**config.mk**
```make
export PLATFORM = ihp-sg13g2
export DESIGN_NAME = afc_ncntr_flat
export DESIGN_NICKNAME = d
export VERILOG_FILES = /design/src/rtl/afc_ncntr_pkg.sv /design/src/rtl/afc_ncntr_if.sv /design/src/rtl/afc_ncntr_sync_edge.sv /design/src/rtl/afc_ncntr.sv /design/src/flat_wrapper.sv
export SDC_FILE = /design/constraint.sdc
export NUM_CORES = 1
export LEC_CHECK = 0
export BUFFER_PORTS_ARGS = -buffer_cell sg13g2_buf_2
export CAP_MARGIN = 20
export CORE_MARGIN = 25
export CORE_UTILIZATION = 62
export DETAILED_ROUTE_END_ITERATION = 16
export GPL_ROUTABILITY_DRIVEN = 0
export PLACE_DENSITY = 0.92
export SLEW_MARGIN = 0
export SYNTH_ARGS = -nofsm -noshare
export SYNTH_HDL_FRONTEND = slang
export SYNTH_HIERARCHICAL = 1
export SYNTH_SLANG_ARGS = --single-unit
```
**constraint.sdc**
```tcl
create_clock -name clk -period 2.2 [get_ports clk]
set_clock_uncertainty 0.2 [all_clocks]
set_input_delay 0.22 -clock clk [delete_from_list [all_inputs] [get_ports clk]]
set_output_delay 0.22 -clock clk [all_outputs]
set_load 0.05 [all_outputs]
```
**src/rtl/afc_ncntr_pkg.sv**
```systemverilog
`default_nettype none
// ============================================================================
// Module   : afc_ncntr_pkg
// Purpose  : Shared constants for the AFC VCO frequency counter. This file
//            holds the default widths, the saturation value, the FSM state
//            encoding and the input-path latency helper.
// Config   : AFC_NCNTR_DEGLITCH_EN adds one cycle to the input-path latency.
// Revision : 1.0  initial release
// ============================================================================
package afc_ncntr_pkg;

    localparam int CNT_W_DEF       = 14;
    localparam int SYNC_STAGES_DEF = 2;

    localparam logic [13:0] NCNTR_MAX = 14'h3FFF;

    // Counter FSM state encoding
    localparam logic [1:0] ST_CLR  = 2'd0;
    localparam logic [1:0] ST_ARM  = 2'd1;
    localparam logic [1:0] ST_CNT  = 2'd2;
    localparam logic [1:0] ST_DONE = 2'd3;

    // Clock cycles from a vco_div_in rising edge to the edge pulse.
    // The count-window enable is delayed by the same amount.
    function automatic int sync_edge_latency(input int sync_stages);
`ifdef AFC_NCNTR_DEGLITCH_EN
        return sync_stages + 2;
`else
        return sync_stages + 1;
`endif
    endfunction

endpackage
`default_nettype wire

```
**src/rtl/afc_ncntr_if.sv**
```systemverilog
`default_nettype none
// ============================================================================
// Module   : afc_ncntr_if
// Purpose  : Control and result bundle between the AFC search engine (master)
//            and the VCO frequency counter (slave).
// Signals  : afc_cntr_rstn    master->slave  sync active-low counter clear
//            afc_cntr_en      master->slave  count window enable
//            afc_cntr_datasyn master->slave  1-cycle latch strobe
//            a2d_afc_ncntr    slave->master  latched count [CNT_W]
//            ncntr_valid      slave->master  1-cycle pulse, count updated
//            ncntr_ovf        slave->master  sticky saturation flag
// Revision : 1.0  initial release
// ============================================================================
interface afc_ncntr_if #(
    parameter int CNT_W = 14
);
    logic             afc_cntr_rstn;
    logic             afc_cntr_en;
    logic             afc_cntr_datasyn;
    logic [CNT_W-1:0] a2d_afc_ncntr;
    logic             ncntr_valid;
    logic             ncntr_ovf;

    modport master (
        output afc_cntr_rstn,
        output afc_cntr_en,
        output afc_cntr_datasyn,
        input  a2d_afc_ncntr,
        input  ncntr_valid,
        input  ncntr_ovf
    );

    modport slave (
        input  afc_cntr_rstn,
        input  afc_cntr_en,
        input  afc_cntr_datasyn,
        output a2d_afc_ncntr,
        output ncntr_valid,
        output ncntr_ovf
    );
endinterface
`default_nettype wire

```
**src/rtl/afc_ncntr_sync_edge.sv**
```systemverilog
`default_nettype none
// ============================================================================
// Module   : afc_ncntr_sync_edge
// Purpose  : Synchronizes the asynchronous divided VCO clock and produces a
//            one-cycle pulse per accepted rising edge. Its latency is
//            sync_edge_latency(SYNC_STAGES) cycles (see afc_ncntr_pkg).
// Ports    : clk      in   system clock
//            rstn     in   async active-low reset
//            i_din    in   asynchronous input (vco_div_in)
//            o_edge_p out  1-cycle rising-edge pulse
// Config   : AFC_NCNTR_DEGLITCH_EN - the synchronized level must be stable for
//            two consecutive cycles before it is accepted (1 extra cycle).
// Revision : 1.0  initial release
// ============================================================================
module afc_ncntr_sync_edge #(
    parameter int SYNC_STAGES = 2
) (
    input  wire logic clk,
    input  wire logic rstn,
    input  wire logic i_din,
    output logic      o_edge_p
);

    logic [SYNC_STAGES-1:0] r_sync;
    logic                   r_lvl;   // last accepted level
    logic                   r_edge;
    logic                   w_sync_q;
    logic                   w_acc;   // level accepted this cycle

    assign w_sync_q = r_sync[SYNC_STAGES-1];

    always_ff @(posedge clk or negedge rstn) begin
        if (!rstn) begin
            r_sync <= '0;
        end else begin
            r_sync <= {r_sync[SYNC_STAGES-2:0], i_din};
        end
    end

`ifdef AFC_NCNTR_DEGLITCH_EN
    logic r_hist;

    always_ff @(posedge clk or negedge rstn) begin
        if (!rstn) begin
            r_hist <= 1'b0;
        end else begin
            r_hist <= w_sync_q;
        end
    end

    // A new level is taken only once it has been seen on two consecutive
    // cycles; otherwise the previously accepted level is kept.
    assign w_acc = (w_sync_q == r_hist) ? w_sync_q : r_lvl;
`else
    assign w_acc = w_sync_q;
`endif

    always_ff @(posedge clk or negedge rstn) begin
        if (!rstn) begin
            r_lvl  <= 1'b0;
            r_edge <= 1'b0;
        end else begin
            r_lvl  <= w_acc;
            r_edge <= w_acc & ~r_lvl;
        end
    end

    assign o_edge_p = r_edge;

endmodule
`default_nettype wire

```
**src/rtl/afc_ncntr.sv**
```systemverilog
`default_nettype none
// ============================================================================
// Module   : afc_ncntr
// Purpose  : Digital VCO frequency counter for the AFC search engine. It
//            counts rising edges of vco_div_in inside the afc_cntr_en window
//            and latches the count on afc_cntr_datasyn.
// Ports    : clk         in   system clock
//            rstn        in   async active-low reset
//            vco_div_in  in   divided VCO clock, asynchronous to clk
//            bus         afc_ncntr_if.slave (cntr_rstn/en/datasyn in;
//                        a2d_afc_ncntr/ncntr_valid/ncntr_ovf out)
// Config   : AFC_NCNTR_DEGLITCH_EN - enables the input glitch filter, which
//            lengthens both the edge path and the enable delay by one cycle.
// Revision : 1.0  initial release
// ============================================================================
module afc_ncntr
    import afc_ncntr_pkg::*;
#(
    parameter int CNT_W       = CNT_W_DEF,
    parameter int SYNC_STAGES = SYNC_STAGES_DEF
) (
    input  wire logic  clk,
    input  wire logic  rstn,
    input  wire logic  vco_div_in,
    afc_ncntr_if.slave bus
);

    localparam int EN_DLY = sync_edge_latency(SYNC_STAGES);
    localparam logic [CNT_W-1:0] CNT_MAX =
        (CNT_W == CNT_W_DEF) ? CNT_W'(NCNTR_MAX) : {CNT_W{1'b1}};

    logic              w_edge_p;
    logic [EN_DLY-1:0] r_en_dly;
    logic              w_en_d;
    logic [1:0]        r_state;
    logic [CNT_W-1:0]  r_cnt;
    logic [CNT_W-1:0]  w_cnt_nxt;
    logic              w_count;
    logic              w_sat;
    logic              r_ovf;
    logic [CNT_W-1:0]  r_ncntr;
    logic              r_valid;

    afc_ncntr_sync_edge #(
        .SYNC_STAGES (SYNC_STAGES)
    ) u_sync_edge (
        .clk      (clk),
        .rstn     (rstn),
        .i_din    (vco_div_in),
        .o_edge_p (w_edge_p)
    );

    // Window enable delayed to line up with the edge pulse.
    always_ff @(posedge clk or negedge rstn) begin
        if (!rstn) begin
            r_en_dly <= '0;
        end else begin
            r_en_dly <= {r_en_dly[EN_DLY-2:0], bus.afc_cntr_en};
        end
    end

    assign w_en_d = r_en_dly[EN_DLY-1];

    // Counter next value; the output latch samples this so an edge counted
    // in the strobe cycle is included in the snapshot.
    assign w_count = (r_state == ST_CNT) && w_edge_p;
    assign w_sat   = (r_cnt == CNT_MAX);

    always_comb begin
        w_cnt_nxt = r_cnt;
        if (!bus.afc_cntr_rstn || (r_state == ST_CLR)) begin
            w_cnt_nxt = '0;
        end else if (w_count && !w_sat) begin
            w_cnt_nxt = r_cnt + 1'b1;
        end
    end

    always_ff @(posedge clk or negedge rstn) begin
        if (!rstn) begin
            r_state <= ST_CLR;
            r_cnt   <= '0;
            r_ovf   <= 1'b0;
            r_ncntr <= '0;
            r_valid <= 1'b0;
        end else begin
            r_cnt   <= w_cnt_nxt;
            r_valid <= 1'b0;

            if (!bus.afc_cntr_rstn) begin
                // Clear wins over window and strobe; the latched result stays.
                r_state <= ST_CLR;
                r_ovf   <= 1'b0;
            end else begin
                if (bus.afc_cntr_datasyn) begin
                    r_ncntr <= w_cnt_nxt;
                    r_valid <= 1'b1;
                end

                case (r_state)
                    ST_CLR: begin
                        r_ovf   <= 1'b0;
                        r_state <= ST_ARM;
                    end
                    ST_ARM: begin
                        if (w_en_d) begin
                            r_state <= ST_CNT;
                        end
                    end
                    ST_CNT: begin
                        if (w_count && w_sat) begin
                            r_ovf <= 1'b1;
                        end
                        if (!w_en_d) begin
                            r_state <= ST_DONE;
                        end
                    end
                    ST_DONE: begin
                        // Reopening the window keeps accumulating.
                        if (w_en_d) begin
                            r_state <= ST_CNT;
                        end
                    end
                    default: begin
                        r_state <= ST_CLR;
                    end
                endcase
            end
        end
    end

    assign bus.a2d_afc_ncntr = r_ncntr;
    assign bus.ncntr_valid   = r_valid;
    assign bus.ncntr_ovf     = r_ovf;

endmodule
`default_nettype wire
```
**src/flat_wrapper.sv**
```systemverilog
// flat-port wrapper written by rule: the top's interface ports become plain ports
module afc_ncntr_flat import afc_ncntr_pkg::*;
#(
    parameter int CNT_W       = CNT_W_DEF,
    parameter int SYNC_STAGES = SYNC_STAGES_DEF
)
  (clk, rstn, vco_div_in, bus_afc_cntr_rstn, bus_afc_cntr_en, bus_afc_cntr_datasyn, bus_a2d_afc_ncntr, bus_ncntr_valid, bus_ncntr_ovf);
  afc_ncntr_if #(.CNT_W(CNT_W)) bus_i ();
  input  wire logic clk;
  input  wire logic rstn;
  input  wire logic vco_div_in;
  input wire logic [$bits(bus_i.afc_cntr_rstn)-1:0] bus_afc_cntr_rstn;
  input wire logic [$bits(bus_i.afc_cntr_en)-1:0] bus_afc_cntr_en;
  input wire logic [$bits(bus_i.afc_cntr_datasyn)-1:0] bus_afc_cntr_datasyn;
  output wire logic [$bits(bus_i.a2d_afc_ncntr)-1:0] bus_a2d_afc_ncntr;
  output wire logic [$bits(bus_i.ncntr_valid)-1:0] bus_ncntr_valid;
  output wire logic [$bits(bus_i.ncntr_ovf)-1:0] bus_ncntr_ovf;
  assign bus_i.afc_cntr_rstn = bus_afc_cntr_rstn;
  assign bus_i.afc_cntr_en = bus_afc_cntr_en;
  assign bus_i.afc_cntr_datasyn = bus_afc_cntr_datasyn;
  assign bus_a2d_afc_ncntr = bus_i.a2d_afc_ncntr;
  assign bus_ncntr_valid = bus_i.ncntr_valid;
  assign bus_ncntr_ovf = bus_i.ncntr_ovf;
  afc_ncntr #(.CNT_W(CNT_W), .SYNC_STAGES(SYNC_STAGES)) u_core (.clk(clk), .rstn(rstn), .vco_div_in(vco_div_in), .bus(bus_i));
endmodule
```
==> After elaboration in Yosys (flattened, before gate mapping) <==
Index checks and enable logic that the tools add are counted.
{ "word_totals": {"regBits": 39, "input_bits": 6, "output_inout_bits": 16, "elab_cells": 42} }
{ "op_classes": {"n_addsub": 1, "eq_ne": 8, "muxes": 11, "n_bitwise": 2, "reduce_logical": 11} }
{ "op_table": {"columns": ["cell", "count"], "rows": [
  ["14-bit two-way mux", 2],
  ["14-bit by 1-bit adder with 14-bit output (second input constant)", 1],
  ["14-bit == test (second input constant)", 1],
  ["2-bit two-way mux", 3],
  ["3-bit inequality test (second input constant)", 2],
  ["2-bit case mux with 3 select lines", 1],
  ["2-bit AND reduction", 3],
  ["2-bit == test (second input constant)", 2],
  ["1-bit two-way mux", 4],
  ["1-bit logical AND", 3],
  ["3-bit by 1-bit inequality test with 1-bit output (second input constant)", 1],
  ["3-bit by 2-bit inequality test with 1-bit output (second input constant)", 1],
  ["2-bit by 1-bit == test with 1-bit output (second input constant)", 1],
  ["1-bit logical NOT", 2],
  ["2-bit logical NOT", 1],
  ["1-bit case mux with 2 select lines", 1],
  ["2-bit OR reduction", 1],
  ["1-bit AND", 1],
  ["1-bit logical OR", 1],
  ["1-bit NOT", 1]
]} }

==> Logic depth before layout (Yosys ltp) <==
Gate-level depths: netlist of the first run.
{ "logic_depth": {"depth_word": 6, "mapped_depth": 6, "ltp_nobuf": 5} }

==> Cells and area by module <==
Netlist of the first run, hierarchy kept.
{ "by_module_without_submodules": {"columns": ["module", "n_inst", "cells_each", "area_each_um2", "seq_area_each_um2"], "rows": [
  ["afc_ncntr", 1, 193, 3240.4, 1714.6],
  ["afc_ncntr_sync_edge", 1, 5, 208.7, 196.0]
]} }

==> Least setup slack after synthesis of the first run <==
No wires, ideal clock.
{ "synth_timing": {"kind": "reg2reg", "startpoint": "reg u_core.r_state[1]", "endpoint": "reg u_core.r_cnt[11]", "setup_ns": 0.122, "t_arrival_ns": 0.964, "required_time_ns": 1.878, "path_slack_ns": 0.914, "stages_incl_launch_ff": 6, "path_buffers": 1, "synth_period_minus_slack_ns": 1.286, "path_cell_list": "dfrbpq_1 -> nand3b_1 -> or3_2 -> buf_4 -> nor3_1 -> mux2_1"} }
{ "synth_via": {"elab_chain_len": 5, "elab_cells_between_ends": 7, "cone_classes": "eq/ne: 1; mux: 2; reduce/logical: 4"} }
{ "synth_lines": {"columns": ["item", "line_no", "source"], "rows": [
  ["start: declaration", "afc_ncntr.sv:35", "logic [1:0] r_state;"],
  ["start signal: assignment", "afc_ncntr.sv:80", "r_state <= ST_CLR;"],
  ["start signal: assignment", "afc_ncntr.sv:91", "r_state <= ST_CLR;"],
  ["start signal: assignment", "afc_ncntr.sv:102", "r_state <= ST_ARM;"],
  ["2-bit == test", "afc_ncntr.sv:66", "assign w_count = (r_state == ST_CNT) && w_edge_p;"],
  ["1-bit logical AND", "afc_ncntr.sv:66", null],
  ["1-bit logical AND", "afc_ncntr.sv:73", "end else if (w_count && !w_sat) begin"],
  ["14-bit two-way mux", "afc_ncntr.sv:73", null],
  ["14-bit two-way mux *", "afc_ncntr.sv:71", "if (!bus.afc_cntr_rstn || (r_state == ST_CLR)) begin"],
  ["named net u_core.w_cnt_nxt[11]", "afc_ncntr.sv:37", "logic [CNT_W-1:0] w_cnt_nxt;"],
  ["end signal: assignment", "afc_ncntr.sv:86", "r_cnt <= w_cnt_nxt;"],
  ["end: declaration", "afc_ncntr.sv:36", "logic [CNT_W-1:0] r_cnt;"]
]} }
Mark *: on every way through the listed nets, which the timed path passes. The rest lies on a longest branch.
A chain may end at the register's enable or synchronous reset.

==> Worst setup path in the final report of the first run <==
{ "layout_timing": {"startpoint": "in bus_afc_cntr_rstn", "endpoint": "reg u_core.r_ncntr[10], in the netlist u_core/bus.a2d_afc_ncntr[10]"} }
{ "layout_via": {"elab_chain_len": 3, "elab_cells_between_ends": 4, "cone_classes": "mux: 1; reduce/logical: 3"} }
{ "layout_lines": {"columns": ["item", "line_no", "source"], "rows": [
  ["start: declaration", "flat_wrapper.sv:12", "input wire logic [$bits(bus_i.afc_cntr_rstn)-1:0] bus_afc_cntr_rstn;"],
  ["1-bit logical NOT", "afc_ncntr.sv:71", null],
  ["1-bit logical OR", "afc_ncntr.sv:71", null],
  ["14-bit two-way mux", "afc_ncntr.sv:71", null],
  ["end signal: assignment", "afc_ncntr.sv:95", "r_ncntr <= w_cnt_nxt;"],
  ["end: declaration", "afc_ncntr.sv:41", "logic [CNT_W-1:0] r_ncntr;"]
]} }
Several ways; a longest one is shown, not always the timed one.

==> metrics.log, run 1 <==
[metrics] main combinational cell family by area after synthesis: simple AND/OR/NAND/NOR gates
[metrics] slew at the pin with the worst max-slew slack: 351.7 ps
[metrics] die span in x: 124.6 um
[metrics] ranking of synthesized cells by area: sg13g2_dfrbpq_1 55%, sg13g2_o21ai_1 5.0%, sg13g2_nor3_1 3.4%, sg13g2_nand2_1 3.2%, sg13g2_a21oi_1 3.2%
[metrics] Layout Nets: 246
[metrics] number of cell rows: 19
[metrics] average cell area after synthesis: 17.42 sq um
[metrics] most common library cell in the layout ignoring fill and taps: sg13g2_dfrbpq_1
[metrics] setup repair after global routing missed its margin: false
[metrics] Worst Setup Slack, final: 631.8 ps
[metrics] gate count after technology mapping: 198
[metrics] WL per Instance: 24.14 um
[metrics] residual overflow from global routing: 0
[metrics] detailed-route via count: 1596
[metrics] number of antenna violations at the first check in global routing: 0
[metrics] diode count: 0
[metrics] number of gates given a new drive strength after cts: 0
[metrics] ratio of total power to cell area: 337.7 nW/um^2
[metrics] Area growth syn-to-layout: 11.84%
[metrics] number of buffers created by CTS: 9
[metrics] first-pass GRT wire length: 9626 um
[metrics] Critical Path Slowest Stage Cell: sg13g2_dlygate4sd3_1
[metrics] post-synthesis instance area: 3449 sq um
[metrics] Yosys cell types: 31
[metrics] wire length on Metal2: 2795 um
[metrics] io pins: 22
[metrics] post-synthesis net count: 204
[metrics] die footprint: 15520 sq um
[metrics] Final Cycle Share: 0.7128
[metrics] share of cells above drive strength 1: 0.1715
[metrics] Setup crit end kind: register
[metrics] Critical path origin: bus_afc_cntr_rstn
[metrics] CTS clock-pin slew for the worst setup and hold paths: 40 ps
[metrics] routed wire length: 5769 um
[metrics] clock tree from TritonCTS: built
[metrics] Synth area leader: sg13g2_dfrbpq_1
[metrics] data arrival at the endpoint of the critical path: 1470 ps
[metrics] number of antenna-violating nets in the routed design: 0
[metrics] number of buffers inserted by port buffering: 21
[metrics] hold path startpoint: u_core/u_sync_edge/r_sync[0]
[metrics] register-to-register setup slack: 680 ps
[metrics] post-route insts no fill: 239
[metrics] initial detailed-routing violation count: 91
[metrics] number of placed instances with taps included: 226
[metrics] CTS max path bufs: 2
[metrics] Setup Slack @ Placement: 699.2 ps
[metrics] pin count of the biggest net entering global routing: 9
[metrics] type of element launching the critical path: input port
[metrics] critical path, cell by cell: dlygate4sd3_1 -> buf_2 -> nand2_1 -> buf_1 -> nor2_1 -> nand4_1 -> nand3_1
[metrics] Power Total: 1303 uW
[metrics] top cell type's share of synthesized area: 0.5539
[metrics] fin crit period: 1568 ps
[metrics] Starting Density: 0.6497
[metrics] relative max-transition margin: 0.8597
[metrics] fraction of the mapped netlist area in simple logic gates: 0.2799
[metrics] routed length on Metal3: 2744 um
[metrics] final setup violating endpoints: 0
[metrics] ratio of routed vias to standard cells: 6.678
[metrics] Tapcell Cnt: 0
[metrics] xor/xnor cell area share of the yosys netlist: 0
[metrics] Chip Height: 124.6 um
[metrics] critical path class: in2reg
[metrics] Static Leakage: 0.1111 uW
[metrics] Compound-Gate Fraction of Synth Area: 0.1178
[metrics] Metal4 wirelength from detailed routing: 229 um
[metrics] beginning of the worst register-to-register path: u_core/r_state[1]
[metrics] multiplexer share of the synthesized area: 0.01052
[metrics] placed wire-length estimate after detailed placement: 4567 um
[metrics] commonest non-fill, non-tap cells in the layout: 39 x sg13g2_dfrbpq_1, 21 x sg13g2_buf_2, 19 x sg13g2_o21ai_1
[metrics] H-tree levels: 3
[metrics] number of max-fanout violations in the final report: 0
[metrics] clk sinks: 39
[metrics] number of detailed-route iterations in the first pass: 4
[metrics] fraction of the yosys area taken by sequential cells: 0.5539
[metrics] flop and latch count out of synthesis: 39
[metrics] vias in the first global route: 1581
[metrics] class of the tightest hold or removal check: reg2reg
[metrics] delay contributed by the slowest stage of the critical path: 340 ps
[metrics] crit-path max FO: 7
[metrics] status: finished, final reports clean
[metrics] worst-skew pair later-pin latency: 220 ps
[metrics] overall fraction of global-route tracks in use: 0.05460
[metrics] library cell used as clock root buffer: sg13g2_buf_4
[metrics] maximum clock frequency: 637.7 MHz
[metrics] area of the core: 5309 sq um
[metrics] number of warnings printed during yosys synthesis: 5
[metrics] max-capacitance violation count: 0
[metrics] max-slew violation count: 0
[metrics] Worst IR Drop VDD: 0.003314 V
[metrics] WP data required: 2100 ps
[metrics] count of endpoints failing hold in the final timing report: 0
[metrics] Sum Neg Setup Slack: 0 ps
[metrics] DR DRC count: 0
[final cells by class]
| type | instances | area, sq um |
|---|---|---|
| fillers | 232 | 1452 |
| inverters | 10 | 54.43 |
| repair buffers | 39 | 348.4 |
| flip-flops and latches | 39 | 1911 |
| clock inverters | 1 | 5.443 |
| clock buffers | 9 | 130.6 |
| multi-input cells | 141 | 1408 |
[flip-flops by register name (all words and copies together), names as in the netlist, 2 cells and up]
name and flops:
u_core/r_cnt 14, u_core/u_sync_edge/r_sync 2, u_core/bus.a2d_afc_ncntr 14, u_core/r_state 2, u_core/r_en_dly 3
[report_power, final]
group	total [uW]	internal (uW)	switching, uW
registers	967	963	3.27
clock network	292	151	141
logic	44.0	14.4	29.6
[kinds of logic after synthesis]
family | Yosys count
simple gates | 98
compound gates | 41
flops | 39
buf+inv | 18
mux | 2
[critical path, delay by kind of cell]
family                 cells  cell delay, ps
and+or+nand+nor            4             660
buffers and inverters      3             590
[worst paths after layout]
path	depth (start not counted)	to
worst max-delay path	7	u_core/bus.a2d_afc_ncntr[10]
worst min-delay path	0	u_core/u_sync_edge/r_sync[1]
worst max register to register	5	u_core/bus.a2d_afc_ncntr[5]
worst min register to register	0	u_core/u_sync_edge/r_sync[1]
max in group asynchronous	3	u_core/r_cnt[4]
min in group asynchronous	1	u_core/bus.a2d_afc_ncntr[10]
[per-layer routing]
metal / vias up / global-route usage / part of all wire
Metal5: - / 0 / 0
Metal4: 0 / 0 / 0.040
Metal3: 57 / 0.09139 / 0.48
Metal2: 714 / 0.1314 / 0.48
Metal1: 825 / - / -
[cells in the mapped netlist]
cell type	n
sg13g2_a21o_1	3
sg13g2_a21oi_1	12
sg13g2_a221oi_1	3
sg13g2_a22oi_1	4
sg13g2_and2_1	9
sg13g2_and3_1	2
sg13g2_and4_1	3
sg13g2_buf_1	4
sg13g2_buf_2	2
sg13g2_buf_4	2
sg13g2_dfrbpq_1	39
sg13g2_inv_1	10
sg13g2_mux2_1	2
sg13g2_nand2_1	15
sg13g2_nand2_2	1
sg13g2_nand2b_1	4
sg13g2_nand3_1	9
sg13g2_nand3b_1	3
sg13g2_nand4_1	6
sg13g2_nor2_1	14
sg13g2_nor2b_1	2
sg13g2_nor2b_2	1
sg13g2_nor3_1	13
sg13g2_nor3_2	1
sg13g2_nor4_1	6
sg13g2_nor4_2	3
sg13g2_o21ai_1	19
sg13g2_or2_1	1
sg13g2_or2_2	2
sg13g2_or3_2	2
sg13g2_or4_2	1
[per-stage QoR]
step / hold WS (ps) / util / cell area (sq um)
floorplan: -16.42 / - / 3449
global placement: -14.94 / 0.6917 / 3672
detailed placement: -11.48 / 0.6917 / 3672
CTS: 4.338 / 0.7266 / 3857
global route: 4.473 / 0.7266 / 3857
finish: 1.441 / 0.7266 / 3857
[timing repair]
item / CTS / global route
hold buffers: 3 / 0
setup buffers: 0 / 0
endpoints found under the hold margin: 3 / 0
Power figures use the tool's default switching activity.
==> inputs of run 2 (changes only) <==
--- a/config.mk
+++ b/config.mk
@@ -8,10 +8,10 @@
 export BUFFER_PORTS_ARGS = -buffer_cell sg13g2_buf_2
 export CAP_MARGIN = 20
 export CORE_MARGIN = 25
-export CORE_UTILIZATION = 62
+export CORE_UTILIZATION = 57
 export DETAILED_ROUTE_END_ITERATION = 16
 export GPL_ROUTABILITY_DRIVEN = 0
-export PLACE_DENSITY = 0.92
+export PLACE_DENSITY = 0.86
 export SLEW_MARGIN = 0
 export SYNTH_ARGS = -nofsm -noshare
 export SYNTH_HDL_FRONTEND = slang
==> constraint.sdc (replaced) <==
create_clock -name clk -period 1.5 [get_ports clk]
set_clock_uncertainty 0.2 [all_clocks]
set_input_delay 0.15 -clock clk [delete_from_list [all_inputs] [get_ports clk]]
set_output_delay 0.15 -clock clk [all_outputs]
set_load 0.05 [all_outputs]
==> run 2 against run 1 <==
Compared with the run above:
- first-iteration DRC count rose by 2.2%
- via count rose by 3.6%
- sequential power rose by 47%
- count of clock-buffer cells in the layout did not move
==> metrics.log, run 2 (same netlist as run 1, synthesis figures left out) <==
[metrics] relative max-transition margin: 0.8308 (-0.02898)
[metrics] area of the core: 5842 sq um (+10%)
[metrics] data arrival at the endpoint of the critical path: 1280 ps (-190 ps)
[metrics] ratio of total power to cell area: 481.0 nW/um^2 (+42%)
[metrics] number of antenna-violating nets in the routed design: 0 (unchanged)
[metrics] Tapcell Cnt: 0 (unchanged)
[metrics] critical path, cell by cell: dlygate4sd3_1 -> buf_2 -> nand2_1 -> buf_2 -> buf_2 -> nor4_1 -> nand3_1 -> nand3_1
[metrics] routed wire length: 6171 um (+7.0%)
[metrics] worst-skew pair later-pin latency: 230 ps (about the same)
[metrics] overall fraction of global-route tracks in use: 0.05408 (-0.0005252)
[metrics] Final Cycle Share: 0.9130
[metrics] most crowded layer after global routing: Metal2
[metrics] family of cells with the greatest summed delay on the critical path: buffers and inverters
[metrics] critical path class: in2reg
[metrics] Chip Height: 127.8 um (+2.6%)
[metrics] crit-path max FO: 7 (unchanged)
[metrics] first-pass GRT wire length: 9662 um (+0.37%)
[metrics] Layout Nets: 261 (+6.1%)
[metrics] WP data required: 1410 ps (-690 ps)
[metrics] class of the tightest hold or removal check: reg2reg
[metrics] Static Leakage: 0.1382 uW (+24%)
[metrics] final setup violating endpoints: 0 (unchanged)
[metrics] hold path startpoint: u_core/u_sync_edge/r_sync[0]
[metrics] fin crit period: 1370 ps
[metrics] Metal4 usage in global routing: 0.0008688 (+0.0008688)
[metrics] die footprint: 16330 sq um (+5.2%)
[metrics] Critical Path Slowest Stage Cell: sg13g2_dlygate4sd3_1
[metrics] number of buffers created by CTS: 9 (unchanged)
[metrics] maximum clock frequency: 730.2 MHz
[metrics] number of cell rows: 20 (+1)
[metrics] final core utilization: 0.6901 (-0.03653)
[metrics] number of detailed-route iterations in the first pass: 4 (unchanged)
[metrics] type of element launching the critical path: input port
[metrics] combined buffer and inverter count along the critical path: 4 (+1)
[metrics] most common library cell in the layout ignoring fill and taps: sg13g2_dfrbpq_1
[metrics] number of buffers inserted by port buffering: 21 (unchanged)
[metrics] share of cells above drive strength 1: 0.2008 (+0.02924)
[metrics] placed wire-length estimate after detailed placement: 4587 um (+0.45%)
[metrics] slew at the pin with the worst max-slew slack: 424.3 ps (+72.66 ps)
[metrics] Worst IR Drop VDD: 0.003609 V (+8.9%)
[metrics] Sum Neg Setup Slack: 0 ps (unchanged)
[metrics] detailed-route via count: 1654 (+3.6%)
[metrics] CTS max path bufs: 2 (unchanged)
[metrics] library cell used as clock root buffer: sg13g2_buf_4
[metrics] pin count of the biggest net entering global routing: 9 (unchanged)
[metrics] die span in x: 127.8 um (+2.6%)
[metrics] number of max-fanout violations in the final report: 0 (unchanged)
[metrics] CTS clock-pin slew for the worst setup and hold paths: 40 ps (about the same)
[metrics] io pins: 22 (unchanged)
[metrics] ratio of routed vias to standard cells: 6.512 (-2.5%)
[metrics] clk sinks: 39 (unchanged)
[metrics] diode count: 0 (unchanged)
[metrics] clock tree from TritonCTS: built
[metrics] WL per Instance: 24.30 um (+0.65%)
[metrics] setup repair after global routing missed its margin: false
[metrics] vias in the first global route: 1633 (+3.3%)
[metrics] H-tree levels: 3 (unchanged)
[metrics] residual overflow from global routing: 0 (unchanged)
[metrics] Starting Density: 0.5904 (-0.05932)
[metrics] commonest non-fill, non-tap cells in the layout: 39 x sg13g2_dfrbpq_1, 29 x sg13g2_buf_2, 19 x sg13g2_o21ai_1
[metrics] max-capacitance violation count: 0 (unchanged)
[metrics] library cell appearing most often on the critical path: sg13g2_buf_2
[metrics] Area growth syn-to-layout: 16.89%
[metrics] initial detailed-routing violation count: 93 (+2.2%)
[metrics] number of antenna violations at the first check in global routing: 0 (unchanged)
[metrics] Critical path origin: bus_afc_cntr_rstn
[metrics] global routing usage on Metal3: 0.08487 (-0.006520)
[metrics] Setup crit end kind: register
[metrics] number of gates given a new drive strength after cts: 0 (unchanged)
[metrics] max-slew violation count: 0 (unchanged)
[metrics] status: finished, final reports clean
[metrics] count of endpoints failing hold in the final timing report: 0 (unchanged)
[metrics] DR DRC count: 0 (unchanged)
[metrics] delay contributed by the slowest stage of the critical path: 340 ps (about the same)
[metrics] fraction of Metal2 tracks used by global routing: 0.1367 (+0.005317)
[metrics] beginning of the worst register-to-register path: u_core/r_cnt[6]
run 2: layer usage:
metal,vias to the layer above,wire (um)
Metal5,-,0
Metal3,37,2749
Metal2,762,3269
Metal4,0,152
Metal1,855,-
run 2: timing repair:
item | 4_1_cts | 5_1_grt
endpoints found under the setup margin | 0 | 9
setup buffers | 0 | 4
endpoints found under the hold margin | 10 | 0
hold buffers | 7 | 0
run 2: through the flow:
stage	power [uW]	setup slack (ps)	cells	cell area, sq um	hold WS, ps
floorplan	1461	214.0	198	3449	-17.77
global placement	1494	88.72	233	3736	-14.71
detailed placement	1496	68.14	233	3736	-13.75
CTS	1948	64.92	250	3986	3.920
global route	1998	47.30	254	4032	10.42
finish	1939	130.5	254	4032	0.05537
run 2: path summary, 6_finish.rpt:
kind / endpoint / slack (ps) / cells after the start
setup / recovery: u_core/bus.a2d_afc_ncntr[11] / 130 / 8
hold / removal: u_core/u_sync_edge/r_sync[1] / 0.06 / 0
setup reg to reg: u_core/bus.a2d_afc_ncntr[12] / 140 / 4
hold reg to reg: u_core/u_sync_edge/r_sync[1] / 0.06 / 0
max in group asynchronous: u_core/bus.a2d_afc_ncntr[3] / 430 / 4
min in group asynchronous: u_core/bus.ncntr_valid / 300 / 2
run 2: layout make-up:
type / count / area, sq um
sequential: 39 / 1911
fill: 267 / 1811
multi-input combinational: 141 / 1408
timing repair buffer: 54 / 522.5
clock buffer: 9 / 130.6
inverter: 10 / 54.43
clock inverter: 1 / 5.443
run 2: where the power goes:
part | internal (uW) | switching [uW]
Sequential | 1410 | 4.42
Clock | 221 | 227
Combinational | 29.0 | 45.0
Total | 1660 | 276
==> inputs of run 3 (changes only) <==
--- a/config.mk
+++ b/config.mk
@@ -7,11 +7,12 @@
 export LEC_CHECK = 0
 export BUFFER_PORTS_ARGS = -buffer_cell sg13g2_buf_2
 export CAP_MARGIN = 20
-export CORE_MARGIN = 25
+export CORE_MARGIN = 17
 export CORE_UTILIZATION = 57
 export DETAILED_ROUTE_END_ITERATION = 16
 export GPL_ROUTABILITY_DRIVEN = 0
 export PLACE_DENSITY = 0.86
+export RECOVER_POWER = 25
 export SLEW_MARGIN = 0
 export SYNTH_ARGS = -nofsm -noshare
 export SYNTH_HDL_FRONTEND = slang
==> run 3 against run 2 <==
Compared with the run above:
- final cell count did not move
- critical path type is now reg2reg
- count of clock-buffer cells in the layout did not move
- global-route usage rose by 1.9 points
- highest routed layer unchanged
==> metrics.log, run 3 (same netlist as run 1, synthesis figures left out) <==
[metrics] number of antenna violations at the first check in global routing: 0 (unchanged)
[metrics] overall fraction of global-route tracks in use: 0.07317 (+0.01909)
[metrics] Metal4 usage in global routing: 0.003874 (+0.003006)
[metrics] placed wire-length estimate after detailed placement: 4476 um (-2.4%)
[metrics] WL per Instance: 23.94 um (-1.5%)
[metrics] Worst IR Drop VDD: 0.004114 V (+14%)
[metrics] class of the tightest hold or removal check: reg2reg
[metrics] WP data required: 1400 ps (about the same)
[metrics] ratio of total power to cell area: 483.8 nW/um^2 (+0.58%)
[metrics] io pins: 22 (unchanged)
[metrics] Chip Height: 111.8 um (-13%)
[metrics] crit-path max FO: 7 (unchanged)
[metrics] number of buffers inserted by port buffering: 21 (unchanged)
[metrics] diode count: 0 (unchanged)
[metrics] max-capacitance violation count: 0 (unchanged)
[metrics] Starting Density: 0.5904 (unchanged)
[metrics] residual overflow from global routing: 0 (unchanged)
[metrics] number of placed instances with taps included: 236 (+1.3%)
[metrics] share of cells above drive strength 1: 0.1575 (-0.04331)
[metrics] count of endpoints failing hold in the final timing report: 0 (unchanged)
[metrics] Final Cycle Share: 0.9355 (+0.02246)
[metrics] Critical Path Slowest Stage Cell: sg13g2_nor3_2
[metrics] detailed-route via count: 1663 (+0.54%)
[metrics] Tapcell Cnt: 0 (unchanged)
[metrics] number of cell rows: 20 (unchanged)
[metrics] area post-placement: 3747 sq um (+0.29%)
[metrics] Static Leakage: 0.1344 uW (-2.7%)
[metrics] routed wire length: 6081 um (-1.5%)
[metrics] commonest non-fill, non-tap cells in the layout: 39 x sg13g2_dfrbpq_1, 29 x sg13g2_buf_1, 19 x sg13g2_buf_2, 19 x sg13g2_o21ai_1
[metrics] critical path class: reg2reg
[metrics] first-pass GRT wire length: 9871 um (+2.2%)
[metrics] post-route insts no fill: 254 (unchanged)
[metrics] fillcell total: 291 (+9.0%)
[metrics] max-slew violation count: 0 (unchanged)
[metrics] CTS clock-pin slew for the worst setup and hold paths: 40 ps (about the same)
[metrics] combined buffer and inverter count along the critical path: 2 (-2)
[metrics] vias in the first global route: 1640 (+0.43%)
[metrics] slew at the pin with the worst max-slew slack: 422.5 ps (-1.792 ps)
[metrics] setup repair after global routing missed its margin: false
[metrics] critical path, cell by cell: nand3b_1 -> buf_1 -> nor3_2 -> buf_1 -> nand3_1 -> o21ai_1
[metrics] CTS max path bufs: 2 (unchanged)
[metrics] delay contributed by the slowest stage of the critical path: 270 ps (-70 ps)
[metrics] most common library cell in the layout ignoring fill and taps: sg13g2_dfrbpq_1
[metrics] H-tree levels: 3 (unchanged)
[metrics] worst-skew pair later-pin latency: 230 ps (about the same)
[metrics] status: finished, final reports clean
[metrics] type of element launching the critical path: register
[metrics] data arrival at the endpoint of the critical path: 1300 ps (+20 ps)
[metrics] clock tree from TritonCTS: built
[metrics] Setup Slack @ Placement: 54.04 ps (-14.10 ps)
[metrics] Setup crit end kind: register
[metrics] initial detailed-routing violation count: 154 (+66%)
[metrics] fraction of Metal2 tracks used by global routing: 0.1976 (+0.06091)
[metrics] library cell appearing most often on the critical path: sg13g2_buf_1
[metrics] Area growth syn-to-layout: 15.78%
[metrics] fin crit period: 1403 ps (+33.68 ps)
[metrics] die span in x: 111.8 um (-13%)
[metrics] pin count of the biggest net entering global routing: 9 (unchanged)
[metrics] final setup violating endpoints: 0 (unchanged)
[metrics] Layout Nets: 261 (unchanged)
[metrics] global routing usage on Metal3: 0.1037 (+0.01883)
[metrics] number of detailed-route iterations in the first pass: 4 (unchanged)
[metrics] library cell used as clock root buffer: sg13g2_buf_4
[metrics] area of the core: 5842 sq um (unchanged)
[metrics] clk sinks: 39 (unchanged)
[metrics] number of antenna-violating nets in the routed design: 0 (unchanged)
[metrics] relative max-transition margin: 0.8315 (about the same)
[metrics] number of max-fanout violations in the final report: 0 (unchanged)
[metrics] ratio of routed vias to standard cells: 6.547 (+0.54%)
[metrics] most crowded layer after global routing: Metal2
[metrics] maximum clock frequency: 712.6 MHz (-2.4%)
[metrics] die footprint: 12500 sq um (-23%)
[metrics] Sum Neg Setup Slack: 0 ps (unchanged)
[metrics] family of cells with the greatest summed delay on the critical path: simple AND/OR/NAND/NOR gates
[metrics] number of buffers created by CTS: 9 (unchanged)
[metrics] DR DRC count: 0 (unchanged)
[metrics] Worst Setup Slack, final: 96.78 ps (-33.68 ps)
[metrics] Final Instance Area: 3993 sq um (-0.95%)
==> run 3: cell types whose count changed in the layout (fill, tap and decap cells not counted) <==
cell                  change
sg13g2_nand2_1            -1
sg13g2_buf_4              -2
sg13g2_buf_2             -10
sg13g2_buf_1             +13
sg13g2_dlygate4sd3_1      -1
sg13g2_nand2_2            +1
==> run 3: where the power goes <==
part | switching [uW] | internal (uW) | total (uW)
clock network | 222 | 221 | 444
registers | 4.57 | 1410 | 1420
logic | 44.4 | 26.7 | 71.2
total | 271 | 1660 | 1930
==> run 3: layout make-up <==
class | count | area [sq um] | share of cell area
inverters | 10 | 54.43 | 0.01363
clock inverters | 1 | 5.443 | 0.001363
flip-flops and latches | 39 | 1911 | 0.4784
multi-input cells | 141 | 1412 | 0.3535
clock buffers | 9 | 130.6 | 0.03271
repair buffers | 54 | 480.8 | 0.1204
==> run 3: repair_timing <==
action / 4_1_cts / 5_1_grt
setup buffers: 0 / 2
gates resized for setup: 0 / 3
endpoints found under the setup margin: 0 / 8
endpoints found under the hold margin: 9 / 0
hold buffers: 6 / 0
==> run 3: worst reg2reg max path, stage by stage, from the launching register on <==
cell	delay [ps]
sg13g2_dfrbpq_1	230
sg13g2_nand3b_1	100
sg13g2_buf_1	150
sg13g2_nor3_2	270
sg13g2_buf_1	180
sg13g2_nand3_1	100
sg13g2_o21ai_1	60
==> run 3: worst paths after layout <==
| path | start | end | slack, ps | depth (start not counted) |
|---|---|---|---|---|
| max | u_core/r_state[1] | u_core/bus.ncntr_ovf | 100 | 6 |
| min | u_core/r_en_dly[1] | u_core/r_en_dly[2] | 0.2 | 0 |
| max reg2reg | u_core/r_state[1] | u_core/bus.ncntr_ovf | 100 | 6 |
| min reg2reg | u_core/r_en_dly[1] | u_core/r_en_dly[2] | 0.2 | 0 |
| max in group asynchronous | rstn | u_core/r_cnt[13] | 420 | 3 |
| min in group asynchronous | rstn | u_core/bus.a2d_afc_ncntr[7] | 390 | 2 |
==> run 3: per-stage QoR <==
step	total power, uW	util	hold slack (ps)
floorplan	1461	-	-17.77
global placement	1494	0.6413	-15.79
detailed placement	1495	0.6413	-14.00
CTS	1940	0.6814	2.227
global route	1991	0.6835	8.695
finish	1932	0.6835	0.2278
==> run 3: metal layers <==
layer   share of wire  vias to the layer above  wire length (um)
Metal1              -                      857                 -
Metal2           0.51                      735              3130
Metal3           0.42                       71              2548
Metal4          0.066                        0               403
Metal5              0                        -                 0
